**src/rtl/div_pkg.sv**
```systemverilog
// Shared definitions for the divide sequencer: sequencer FSM encoding and the
// default operand width of the attached divider.
package div_pkg;

   localparam int unsigned DefaultWidth = 36;

   typedef enum logic [2:0] {
      StIdle  = 3'd0,
      StLoad  = 3'd1,
      StStart = 3'd2,
      StWait  = 3'd3,
      StGap   = 3'd4,
      StHold  = 3'd5
   } seq_state_e;

endpackage

```
**src/rtl/sync_fifo.sv**
```systemverilog
// Single-clock job FIFO with synchronous active-high reset.
// Depth must be a power of two (>= 2) so the pointers wrap naturally.
module sync_fifo #(
   parameter int unsigned Width = 8,
   parameter int unsigned Depth = 4
) (
   input  logic             clk_i,
   input  logic             reset_i,
   input  logic             push_i,
   input  logic [Width-1:0] wdata_i,
   input  logic             pop_i,
   output logic [Width-1:0] rdata_o,
   output logic             full_o,
   output logic             empty_o
);

   localparam int unsigned PtrW = (Depth > 1) ? $clog2(Depth) : 1;
   localparam int unsigned CntW = $clog2(Depth) + 1;

   logic [Width-1:0] mem_q [Depth];
   logic [PtrW-1:0]  wr_ptr_q, wr_ptr_d;
   logic [PtrW-1:0]  rd_ptr_q, rd_ptr_d;
   logic [CntW-1:0]  count_q, count_d;
   logic             push_ok;
   logic             pop_ok;

   assign full_o  = (count_q == CntW'(Depth));
   assign empty_o = (count_q == '0);
   assign rdata_o = mem_q[rd_ptr_q];

   // Push is refused when full, so a full FIFO never sees push and pop together.
   assign push_ok = push_i & ~full_o;
   assign pop_ok  = pop_i & ~empty_o;

   always_comb begin
      wr_ptr_d = wr_ptr_q;
      rd_ptr_d = rd_ptr_q;
      count_d  = count_q;
      if (push_ok) begin
         wr_ptr_d = wr_ptr_q + PtrW'(1);
      end
      if (pop_ok) begin
         rd_ptr_d = rd_ptr_q + PtrW'(1);
      end
      unique case ({push_ok, pop_ok})
         2'b10:   count_d = count_q + CntW'(1);
         2'b01:   count_d = count_q - CntW'(1);
         default: count_d = count_q;
      endcase
   end

   always_ff @(posedge clk_i) begin
      if (reset_i) begin
         wr_ptr_q <= '0;
         rd_ptr_q <= '0;
         count_q  <= '0;
      end else begin
         wr_ptr_q <= wr_ptr_d;
         rd_ptr_q <= rd_ptr_d;
         count_q  <= count_d;
      end
   end

   always_ff @(posedge clk_i) begin
      if (push_ok) begin
         mem_q[wr_ptr_q] <= wdata_i;
      end
   end

endmodule

```
**src/rtl/divide_sequencer.sv**
```systemverilog
// Queues divide jobs and feeds them one at a time to an edge-started divider,
// handling zero divisors locally and bounding the wait for the divider's ready pulse.
module divide_sequencer
   import div_pkg::*;
#(
   parameter int unsigned WIDTH      = DefaultWidth,
   parameter int unsigned FIFO_DEPTH = 4,
   parameter int unsigned TIMEOUT    = WIDTH + 8
) (
   input  logic             clk,
   input  logic             reset,
   input  logic             in_valid,
   output logic             in_ready,
   input  logic [WIDTH-1:0] in_num,
   input  logic [WIDTH-1:0] in_den,
   input  logic             in_sign,
   output logic             div_start,
   output logic             div_sign,
   output logic [WIDTH-1:0] div_dividend,
   output logic [WIDTH-1:0] div_divider,
   input  logic [WIDTH-1:0] div_quotient,
   input  logic [WIDTH-1:0] div_remainder,
   input  logic             div_ready,
   output logic             out_valid,
   input  logic             out_ready,
   output logic [WIDTH-1:0] out_quotient,
   output logic [WIDTH-1:0] out_remainder,
   output logic             out_dz,
   output logic             out_err,
   output logic             busy
);

   localparam int unsigned EntryW = 2 * WIDTH + 1;
   localparam int unsigned CntW   = $clog2(TIMEOUT + 1);

   seq_state_e       state_q, state_d;
   logic [CntW-1:0]  cnt_q, cnt_d;
   logic             div_sign_q, div_sign_d;
   logic [WIDTH-1:0] div_dividend_q, div_dividend_d;
   logic [WIDTH-1:0] div_divider_q, div_divider_d;
   logic [WIDTH-1:0] out_quotient_q, out_quotient_d;
   logic [WIDTH-1:0] out_remainder_q, out_remainder_d;
   logic             out_dz_q, out_dz_d;
   logic             out_err_q, out_err_d;

   logic              fifo_push;
   logic              fifo_pop;
   logic              fifo_full;
   logic              fifo_empty;
   logic [EntryW-1:0] fifo_wdata;
   logic [EntryW-1:0] fifo_rdata;
   logic              head_sign;
   logic [WIDTH-1:0]  head_num;
   logic [WIDTH-1:0]  head_den;

   assign in_ready   = ~fifo_full & ~reset;
   assign fifo_push  = in_valid & in_ready;
   assign fifo_wdata = {in_sign, in_num, in_den};

   assign head_sign = fifo_rdata[EntryW-1];
   assign head_num  = fifo_rdata[2*WIDTH-1:WIDTH];
   assign head_den  = fifo_rdata[WIDTH-1:0];

   sync_fifo #(
      .Width (EntryW),
      .Depth (FIFO_DEPTH)
   ) u_job_fifo (
      .clk_i   (clk),
      .reset_i (reset),
      .push_i  (fifo_push),
      .wdata_i (fifo_wdata),
      .pop_i   (fifo_pop),
      .rdata_o (fifo_rdata),
      .full_o  (fifo_full),
      .empty_o (fifo_empty)
   );

   always_comb begin
      state_d         = state_q;
      cnt_d           = cnt_q;
      div_sign_d      = div_sign_q;
      div_dividend_d  = div_dividend_q;
      div_divider_d   = div_divider_q;
      out_quotient_d  = out_quotient_q;
      out_remainder_d = out_remainder_q;
      out_dz_d        = out_dz_q;
      out_err_d       = out_err_q;
      fifo_pop        = 1'b0;

      unique case (state_q)
         StIdle: begin
            if (!fifo_empty) begin
               fifo_pop = 1'b1;
               if (head_den == '0) begin
                  // Zero divisor is answered locally; the divider is never started.
                  state_d         = StHold;
                  out_quotient_d  = '1;
                  out_remainder_d = head_num;
                  out_dz_d        = 1'b1;
                  out_err_d       = 1'b0;
               end else begin
                  state_d        = StLoad;
                  div_sign_d     = head_sign;
                  div_dividend_d = head_num;
                  div_divider_d  = head_den;
               end
            end
         end
         StLoad: begin
            state_d = StStart;
         end
         StStart: begin
            cnt_d   = '0;
            state_d = StWait;
         end
         StWait: begin
            cnt_d = cnt_q + CntW'(1);
            if (div_ready) begin
               state_d         = StHold;
               out_quotient_d  = div_quotient;
               out_remainder_d = div_remainder;
               out_dz_d        = 1'b0;
               out_err_d       = 1'b0;
            end else if (cnt_d == CntW'(TIMEOUT)) begin
               state_d         = StHold;
               out_quotient_d  = '0;
               out_remainder_d = '0;
               out_dz_d        = 1'b0;
               out_err_d       = 1'b1;
            end
         end
         StHold: begin
            if (out_ready) begin
               state_d   = StGap;
               out_dz_d  = 1'b0;
               out_err_d = 1'b0;
            end
         end
         StGap: begin
            // Guarantees div_start is low for a cycle before the next rising edge.
            state_d = StIdle;
         end
         default: begin
            state_d = StIdle;
         end
      endcase
   end

   always_ff @(posedge clk) begin
      if (reset) begin
         state_q         <= StIdle;
         cnt_q           <= '0;
         div_sign_q      <= 1'b0;
         div_dividend_q  <= '0;
         div_divider_q   <= '0;
         out_quotient_q  <= '0;
         out_remainder_q <= '0;
         out_dz_q        <= 1'b0;
         out_err_q       <= 1'b0;
      end else begin
         state_q         <= state_d;
         cnt_q           <= cnt_d;
         div_sign_q      <= div_sign_d;
         div_dividend_q  <= div_dividend_d;
         div_divider_q   <= div_divider_d;
         out_quotient_q  <= out_quotient_d;
         out_remainder_q <= out_remainder_d;
         out_dz_q        <= out_dz_d;
         out_err_q       <= out_err_d;
      end
   end

   assign div_start     = (state_q == StStart);
   assign div_sign      = div_sign_q;
   assign div_dividend  = div_dividend_q;
   assign div_divider   = div_divider_q;
   assign out_valid     = (state_q == StHold);
   assign out_quotient  = out_quotient_q;
   assign out_remainder = out_remainder_q;
   assign out_dz        = out_dz_q;
   assign out_err       = out_err_q;
   assign busy          = (state_q != StIdle) | ~fifo_empty;

endmodule

```
**config.mk**
```make
export PLATFORM = asap7
export DESIGN_NAME = divide_sequencer
export DESIGN_NICKNAME = d
export VERILOG_FILES = /design/src/rtl/div_pkg.sv /design/src/rtl/sync_fifo.sv /design/src/rtl/divide_sequencer.sv
export SDC_FILE = /design/constraint.sdc
export NUM_CORES = 1
export LEC_CHECK = 0
export ABC_AREA = 0
export BUFFER_PORTS_ARGS = -buffer_cell BUFx4_ASAP7_75t_R
export CELL_PAD_IN_SITES_DETAIL_PLACEMENT = 1
export CELL_PAD_IN_SITES_GLOBAL_PLACEMENT = 2
export CORE_UTILIZATION = 38
export CORNER = BC
export DETAILED_ROUTE_END_ITERATION = 16
export GPL_TIMING_DRIVEN = 0
export PLACE_DENSITY_LB_ADDON = 0.15
export SLEW_MARGIN = 0
export SYNTH_ARGS = -nofsm -noshare
export SYNTH_HDL_FRONTEND = slang
export SYNTH_SLANG_ARGS = --single-unit
```
**constraint.sdc**
```tcl
# times in ps, capacitances in fF
create_clock -name clk -period 410 [get_ports clk]
set_input_delay 61.5 -clock clk [delete_from_list [all_inputs] [get_ports clk]]
set_output_delay 61.5 -clock clk [all_outputs]
set_load 1 [all_outputs]
```
==> run summary, run 1 <==
Mapped Area = 316 sq um
VDD IR max = 0.00600 V
Initial Util = 38.3%
Post-CTS Setup Bufs = 0
Setup_tns = 0 ps
CP max FO = 10
Most used cell, CP = BUFx3
Share of cells above drive strength 1 = 29.1%
CP Data Required Time = 476 ps
Yosys reg bits = 457
Fillers = 5,356
Ys async rst share = 0%
Cells along the critical path = BUFx3 > BUFx3 > BUFx2 > OA211x2 > OR5x1 > OR4x1 > BUFx3 > OAI21x1 > BUFx6f > AOI221x1
CTS tree = built
Critical Setup Path Class = reg2reg
Die Height = 30.8 um
Most common cell after layout, fill and taps aside = AO21x1
Slowest library cell on the worst path = OAI21x1
DIE WIDTH = 30.8 um
Clock Tree Root = BUFx8
GPL Wtd Cong = 0.596
Final hold vios = 0
Pleak = 225 nW
DR iter-0 viols = 392
Vias in the first global route = 22,300
Least-Margin Pin Slew = 125 ps
Final number of setup-violating endpoints = 0
Setup crit start kind = register
Max frequency = 2650 MHz
Wire per inst = 2.99 um
Worst-case clock buffer depth = 3
Largest net degree at the start of global routing = 25
Final worst setup slack = 32.9 ps
Number of diodes = 0
Final ANT Viol Nets = 0
Pre-CTS setup slack = 34.8 ps
All-layer global routing usage = 11.5%
# port buffers = 299
Final period util = 92.0%
CTS buffer count = 25
Mapped Cells = 2,549
Sequential element share of the synthesized area = 42.2%
Final min period = 377 ps
DRC = 0
Max transition margin = 61.0%
Synth warn = 1
Worst-case clock skew = 10.9 ps
Final wirelength = 9430 um
Worst path bufs/invs = 5
Skew-Pair Late Insertion Delay = 78 ps
MaxCap Viol Count = 0
Core area = 824 sq um
Yosys cell types = 29
Dpl hpwl = 7090 um
CP peak stage delay = 58 ps
Syn Nets = 2,699
CTS Hold Bufs = 0
DR vias = 23,800
Commonest cells after routing, fill and taps aside = AO21x1, DFFHQNx1, NOR2x1
Post-synth top flop = DFFHQNx1
Worst setup EP type = register
Layout area overhead = 15.3%
Nets@finish = 3,026
First-pass GRT wire length = 13,600 um
Worst Hold Class = in2reg
Crit path DAT = 443 ps
Status = finished, final reports clean
CP delay by family, top = buffers and inverters
Ports = 301
Full die area = 950 sq um
RSZ-0062 raised after global routing = false
Pwr Density = 19,400 nW/um^2
CTS resizes = 0
Slew Limit Fails = 0
Grt ovf = 0
Pwr Total = 0.00707 W
Syn Area/Cell = 0.124 sq um
Clk pin slew, worst setup/hold paths = 17 ps
CTS Sinks = 457
H-tree depth = 1
Site Rows = 106
First drt pass iteration count = 4
Via density = 7.54
## synth_stat cells, drive strengths merged (2+ instances only)
library cell | count | area (sq um)
XOR2 | 2 | 0.321
OR2 | 4 | 0.350
NOR2 | 454 | 39.7
NAND2 | 114 | 9.97
BUF | 214 | 16.5
AND2 | 43 | 3.76
AO21 | 522 | 45.7
AOI21 | 6 | 0.700
OR4 | 19 | 1.94
OR3 | 41 | 3.59
OA21 | 12 | 1.22
OAI21 | 3 | 0.350
OA222 | 2 | 0.350
DFFHQN | 457 | 133
OA211 | 215 | 25.1
AND4 | 3 | 0.306
AOI221 | 72 | 14.7
AND3 | 13 | 1.14
INV | 340 | 14.9
XNOR2 | 3 | 0.481
OR5 | 5 | 0.583
## cell families (layout without fill, tap and decap cells)
| group | Yosys count | count (layout) | synth area share, % |
|---|---|---|---|
| AND/OR/NAND/NOR | 696 | 696 | 19.4 |
| buffers and inverters | 554 | 898 | 9.95 |
| flip-flops | 457 | 457 | 42.2 |
| AO/OA/AOI/OAI | 837 | 837 | 28.1 |
| XOR/XNOR | 5 | 5 | 0.254 |
## report_power, final
| group | total [W] | switching (W) | internal, W | leakage [nW] |
|---|---|---|---|---|
| Clock | 0.00127 | 0.000620 | 0.000647 | 9.76 |
| Combinational | 0.00286 | 0.00138 | 0.00148 | 145 |
| Sequential | 0.00294 | 0.000393 | 0.00255 | 69.8 |
## worst paths after layout
check | start | end | slack [ps] | cells past startpoint
hold reg to reg | div_sign | div_sign | 41 | 1
setup / recovery | register | div_dividend[17] | 33 | 10
setup reg to reg | register | div_dividend[17] | 33 | 10
hold / removal | in_den[22] | u_job_fifo.mem_q[0][22] | 3 | 2
## registers in the layout, indices dropped and copies added (netlist names), named ones only
signal	flops
cnt_q	6
u_job_fifo.rd_ptr_q	2
out_dz	1
state_q	3
u_job_fifo.wr_ptr_q	2
div_sign	1
out_err	1
div_divider	36
u_job_fifo.count_q	3
div_dividend	36
out_remainder	36
out_quotient	36
u_job_fifo.mem_q	292
## worst reg2reg max path, stage by stage, from the launching register on
cell,delay [ps]
DFFHQNx1,44
BUFx3,25
BUFx3,26
BUFx2,30
OA211x2,41
OR5x1,36
OR4x1,33
BUFx3,22
OAI21x1,58
BUFx6f,34
AOI221x1,22
## final cells by class
cell class                 instances  area (sq um)  share of cell area (%)
clock inverter                     8         0.773                   0.212
clock buffer                      36          9.33                    2.56
timing repair buffer             300          30.6                    8.40
tap                              266          7.76                    2.13
sequential                       457           133                    36.6
multi-input combinational       1538           151                    41.5
inverter                         340          14.9                    4.09
buffer                           214          16.5                    4.54
## layer usage
metal	wire, um	global-route usage (%)
M7	0	0
M6	1	0
M5	286	2.29
M4	771	2.84
M3	4380	23.1
M2	3990	27.8
## through the flow
| stage | cells | hold slack (ps) | util, % | instance area [sq um] |
|---|---|---|---|---|
| finish | 3159 | 3.12 | 44.2 | 364 |
| global route | 3159 | 0.0250 | 44.2 | 364 |
| CTS | 3158 | 1.05 | 44.2 | 364 |
| detailed placement | 3114 | 40.7 | 43.0 | 354 |
| global placement | 3114 | 40.4 | 43.0 | 354 |
| floorplan | 2549 | 39.0 | - | 316 |
Power figures use the tool's default switching activity.
==> inputs of run 2 (changes only) <==
- ABC_AREA: 0 -> 1
- CORE_UTILIZATION: 38 -> 39
==> run summary, run 2 <==
CP Data Required Time = 471 ps
Nets@finish = 3,040
Syn Area/Cell = 0.127 sq um
Final number of setup-violating endpoints = 0
GPL Wtd Cong = 0.559
Worst Hold Class = in2reg
Worst hold start = in_num[24]
Initial Util = 39.4%
Final min period = 323 ps
Area occupied by multi-input gates = 166 sq um
Fillers = 5,275
Number of diodes = 0
Syn Nets = 2,694
First drt pass iteration count = 4
Core area = 822 sq um
First-pass GRT wire length = 12,900 um
Max reg flops = 292
Yosys reg bits = 457
Cells along the critical path = BUFx6f > INVx3 > BUFx12f > BUFx6f > OAI21x1 > NOR2x1 > NOR2x1 > NOR2x1 > NAND2x1 > NOR2x1 > NAND2x1 > NOR2x1 > AOI21x1 > BUFx4f > BUFx3 > OAI21x1 > AOI21x1
Worst path bufs/invs = 6
Setup_tns = 0 ps
Top reg by flops = u_job_fifo.mem_q
Yosys cell types = 32
Most numerous cell in the Yosys netlist = DFFHQNx1
Most common cell after layout, fill and taps aside = DFFHQNx1
Die Height = 30.8 um
Sequential element share of the synthesized area = 41.2%
Largest area contributor in the netlist = DFFHQNx1
Worst-case clock skew = 8.83 ps
Critical Setup Path Class = reg2reg
Commonest cells after routing, fill and taps aside = DFFHQNx1, NOR2x1, NAND2x1
CP delay by family, top = buffers and inverters
DIE WIDTH = 30.8 um
# port buffers = 298
H-tree depth = 1
Pwr Total = 0.00888 W
RSZ-0062 raised after global routing = false
Pre-CTS setup slack = 94.9 ps
DR vias = 22,900
Reg area = 133 sq um
Max transition margin = 79.2%
Most used cell, CP = NOR2x1
All-layer global routing usage = 10.8%
Vias in the first global route = 21,900
Top cells by count, synth = DFFHQNx1, NOR2x1, NAND2x1
Setup slack, reg-to-reg = 87 ps
Mapped Cells = 2,544
Full die area = 949 sq um
Site Rows = 106
CTS buffer count = 26
Post-synth top flop = DFFHQNx1
Final hold vios = 0
Skew-Pair Late Insertion Delay = 77 ps
Mapped Area = 324 sq um
MaxCap Viol Count = 0
Pwr Density = 23,700 nW/um^2
Worst-case clock buffer depth = 3
R2r endpoint = out_remainder[28]
Ports = 301
CP peak stage delay = 42 ps
Setup crit start kind = register
Final period util = 78.9%
Slowest library cell on the worst path = DFFHQNx1
Area share of the largest cell type after synthesis = 41.2%
Synth warn = 1
Area contributors post-synth = DFFHQNx1, NOR2x1, NAND2x1
Clk pin slew, worst setup/hold paths = 17 ps
Ys async rst share = 0%
CP max FO = 10
Worst R2R Path Depth = 17
CTS Sinks = 457
Share of cells above drive strength 1 = 30.3%
WHS Endpoint = u_job_fifo.mem_q[1][60]
Max frequency = 3090 MHz
Pleak = 234 nW
DR iter-0 viols = 336
Slew Limit Fails = 0
Layout area overhead = 15.8%
Worst setup EP type = register
Final wirelength = 8730 um
Clock Tree Root = BUFx8
DRC = 0
Crit path DAT = 385 ps
Hold Path Depth = 2
Final worst setup slack = 86.7 ps
Fin Hold WS = 6.68 ps
Largest net degree at the start of global routing = 25
Grt ovf = 0
Wire per inst = 2.75 um
Status = finished, final reports clean
Via density = 7.20
Dpl hpwl = 6660 um
CTS tree = built
Least-Margin Pin Slew = 66.4 ps
VDD IR max = 0.00882 V
Final ANT Viol Nets = 0
==> run 2: logic make-up after synthesis <==
group | synth area share, %
simple gates | 25.0
compound gates | 26.2
flops | 41.2
buf+inv | 7.48
xor+xnor | 0.0496
==> run 2: final cells by class <==
| class | count | share of cell area, % |
|---|---|---|
| buffer | 199 | 4.25 |
| clock buffer | 40 | 2.72 |
| clock inverter | 5 | 0.327 |
| inverter | 188 | 2.22 |
| multi-input combinational | 1700 | 44.3 |
| sequential | 457 | 35.6 |
| tap | 266 | 2.07 |
| timing repair buffer | 318 | 8.51 |
==> run 2: where the power goes <==
part	leakage (nW)	switching, W	internal [W]
Sequential	67.3	0.000358	0.00265
Combinational	156	0.00261	0.00193
Clock	10.5	0.000628	0.000704
==> run 2: worst max-delay path by stage <==
stage / start / end / slack, ps / depth (start not counted)
4_1_cts: register / out_remainder[28] / 92 / 17
3_5_place_dp: register / out_remainder[19] / 95 / 14
3_3_place_gp: register / out_remainder[19] / 95 / 14
2_1_floorplan: register / out_quotient[10] / 142 / 17
5_1_grt: register / out_remainder[28] / 73 / 17
6_report: register / out_remainder[28] / 87 / 17
==> run 2: metrics by stage <==
step	area [sq um]	utilization, %	instances
finish	375	45.6	3173
global route	375	45.6	3173
CTS	375	45.6	3173
detailed placement	362	44.0	3108
global placement	362	44.0	3108
floorplan	324	-	2544
==> run 2: metal layers <==
layer  share of wire (%)  global-route usage [%]  wire length, um  vias up
M1                     -                       -                -     8944
M2                    44                    26.6             3800    12800
M3                    47                    21.6             4070      933
M4                   6.3                    2.08              553      207
M5                   3.5                    2.39              307        2
M6                     0                       0                0        0
M7                     0                       0                0        -
==> run 2: what timing repair did <==
action,4_1_cts,5_1_grt
setup buffers,0,0
hold endpoints to repair,56,0
hold buffers,20,0
gates resized for setup,0,0
==> inputs of run 3 (changes only) <==
- CORE_UTILIZATION: 39 -> 35
- clock period: 410 -> 280 ps (I/O delays scaled with it)
==> run summary, run 3 (synthesized netlist as in run 2, its figures left out) <==
Status = finished, violations left
Failing checks = setup timing
Final ANT Viol Nets = 0
Clock Tree Root = BUFx8
Grt ovf = 0
Final wirelength = 9380 um
# port buffers = 298
Worst-case clock skew = 10.1 ps
Commonest cells after routing, fill and taps aside = DFFHQNx1, NAND2x1, NOR2x1
Critical Setup Path Class = reg2reg
R2r endpoint = div_dividend[19]
Layout area overhead = 24.2%
Vias in the first global route = 23,000
GPL Wtd Cong = 0.588
CTS buffer count = 27
Skew-Pair Late Insertion Delay = 78 ps
Slew Limit Fails = 0
Wire per inst = 2.76 um
First drt pass iteration count = 5
Slowest library cell on the worst path = DFFHQNx1
Fin Hold WS = 5.04 ps
Pwr Total = 0.0145 W
M2 Wirelength = 4070 um
Most common cell after layout, fill and taps aside = DFFHQNx1
DR vias = 23,800
Ports = 301
Final number of setup-violating endpoints = 148
CTS tree = built
Final worst setup slack = -24.8 ps
Core area = 918 sq um
M3 WL = 4450 um
Cells along the critical path = BUFx6f > INVx6 > BUFx12f > BUFx12f > NOR2x2 > NOR2x1 > NOR2x1 > NOR2x1 > NAND2x1 > NOR2x1 > NAND3x1 > OAI21x1 > BUFx6f > BUFx12f > AO21x1 > NOR2x1
Nets@finish = 3,245
Worst path bufs/invs = 6
CP delay by family, top = simple AND/OR/NAND/NOR gates
Final hold vios = 0
All-layer global routing usage = 10.5%
Worst hold start = div_quotient[7]
CP Depth = 16
Via density = 7.02
CP Data Required Time = 343 ps
Crit path DAT = 367 ps
Dpl hpwl = 6890 um
Worst-case clock buffer depth = 3
Final period util = 109%
Setup slack, reg-to-reg = -25 ps
MaxCap Viol Count = 0
Final min period = 305 ps
Routed wl M4 = 581 um
Site Rows = 112
CP peak stage delay = 41 ps
Full die area = 1050 sq um
Worst Hold Class = in2reg
Least-Margin Pin Slew = 60.4 ps
Share of cells above drive strength 1 = 35.5%
Top reg by flops = u_job_fifo.mem_q
Most used cell, CP = NOR2x1
DRC = 0
CTS Sinks = 457
Initial Util = 35.3%
Post-route core utilization = 43.8%
Number of diodes = 0
Clk pin slew, worst setup/hold paths = 18 ps
Max frequency = 3280 MHz
Worst setup EP type = register
VDD IR max = 0.0100 V
CP max FO = 10
DIE WIDTH = 32.4 um
Pleak = 261 nW
Die Height = 32.4 um
DR iter-0 viols = 278
Max reg flops = 292
RSZ-0062 raised after global routing = true
First-pass GRT wire length = 13,600 um
H-tree depth = 1
Setup crit start kind = register
Largest net degree at the start of global routing = 24
Max transition margin = 81.1%
Pwr Density = 36,000 nW/um^2
Setup_tns = -2788 ps
Critical Path End = div_dividend[19]
Fillers = 5,788
Worst R2R Path Depth = 16
==> run 3: cell types whose count changed in the layout (fill, tap and decap cells not counted), sizes merged <==
cell	delta
BUF	+209
CKINVDC	-2
==> run 3: worst min path at each step <==
stage	endpoint	depth (start not counted)
global route	out_quotient[2]	4
finish	out_quotient[7]	4
detailed placement	div_dividend[35]	1
floorplan	div_dividend[35]	1
CTS	out_quotient[13]	4
global placement	div_dividend[35]	1
==> run 3: repair_timing <==
item,in CTS,in global routing
pin swaps,24,10
endpoints found under the hold margin,301,17
gates cloned,12,3
setup buffers,34,8
setup endpoints to repair,247,411
gates resized for setup,142,68
hold buffers,158,9
==> run 3: power by group <==
group          internal, W  leakage [nW]  switching (W)
combinational      0.00357           180        0.00410
clock              0.00144          14.4       0.000959
sequential         0.00388          67.4       0.000526
==> run 3: tightest hold or removal path, cell delays in order <==
cell,delay [ps]
BUFx4,16
AO21x1,16
NAND3x1,14
AOI21x1,7
==> run 3: cell type report <==
type                       count  area, sq um  area share (%)
tap                          281         8.19            2.04
inverter                     188         8.35            2.08
sequential                   457          133            33.2
timing repair buffer         522         49.2            12.2
multi-input combinational   1700          167            41.6
clock inverter                 3        0.554           0.138
clock buffer                  45         13.9            3.46
buffer                       199         21.3            5.30
==> run 3: layer usage <==
layer	up-vias	global-route usage [%]	share of wire, %
M1	9355	-	-
M5	2	1.90	2.7
M2	13400	25.4	43
M7	-	0.106	0.12
M6	2	0	0
M3	909	21.7	47
M4	195	2.00	6.2
==> run 3: through the flow <==
| step | area [sq um] | std cells | setup slack [ps] |
|---|---|---|---|
| after floorplan | 324 | 2544 | 12.1 |
| after global placement | 362 | 3123 | -36.5 |
| after detailed placement | 362 | 3123 | -38.0 |
| after CTS | 398 | 3375 | -17.3 |
| after global routing | 402 | 3395 | -35.5 |
| final | 402 | 3395 | -24.8 |
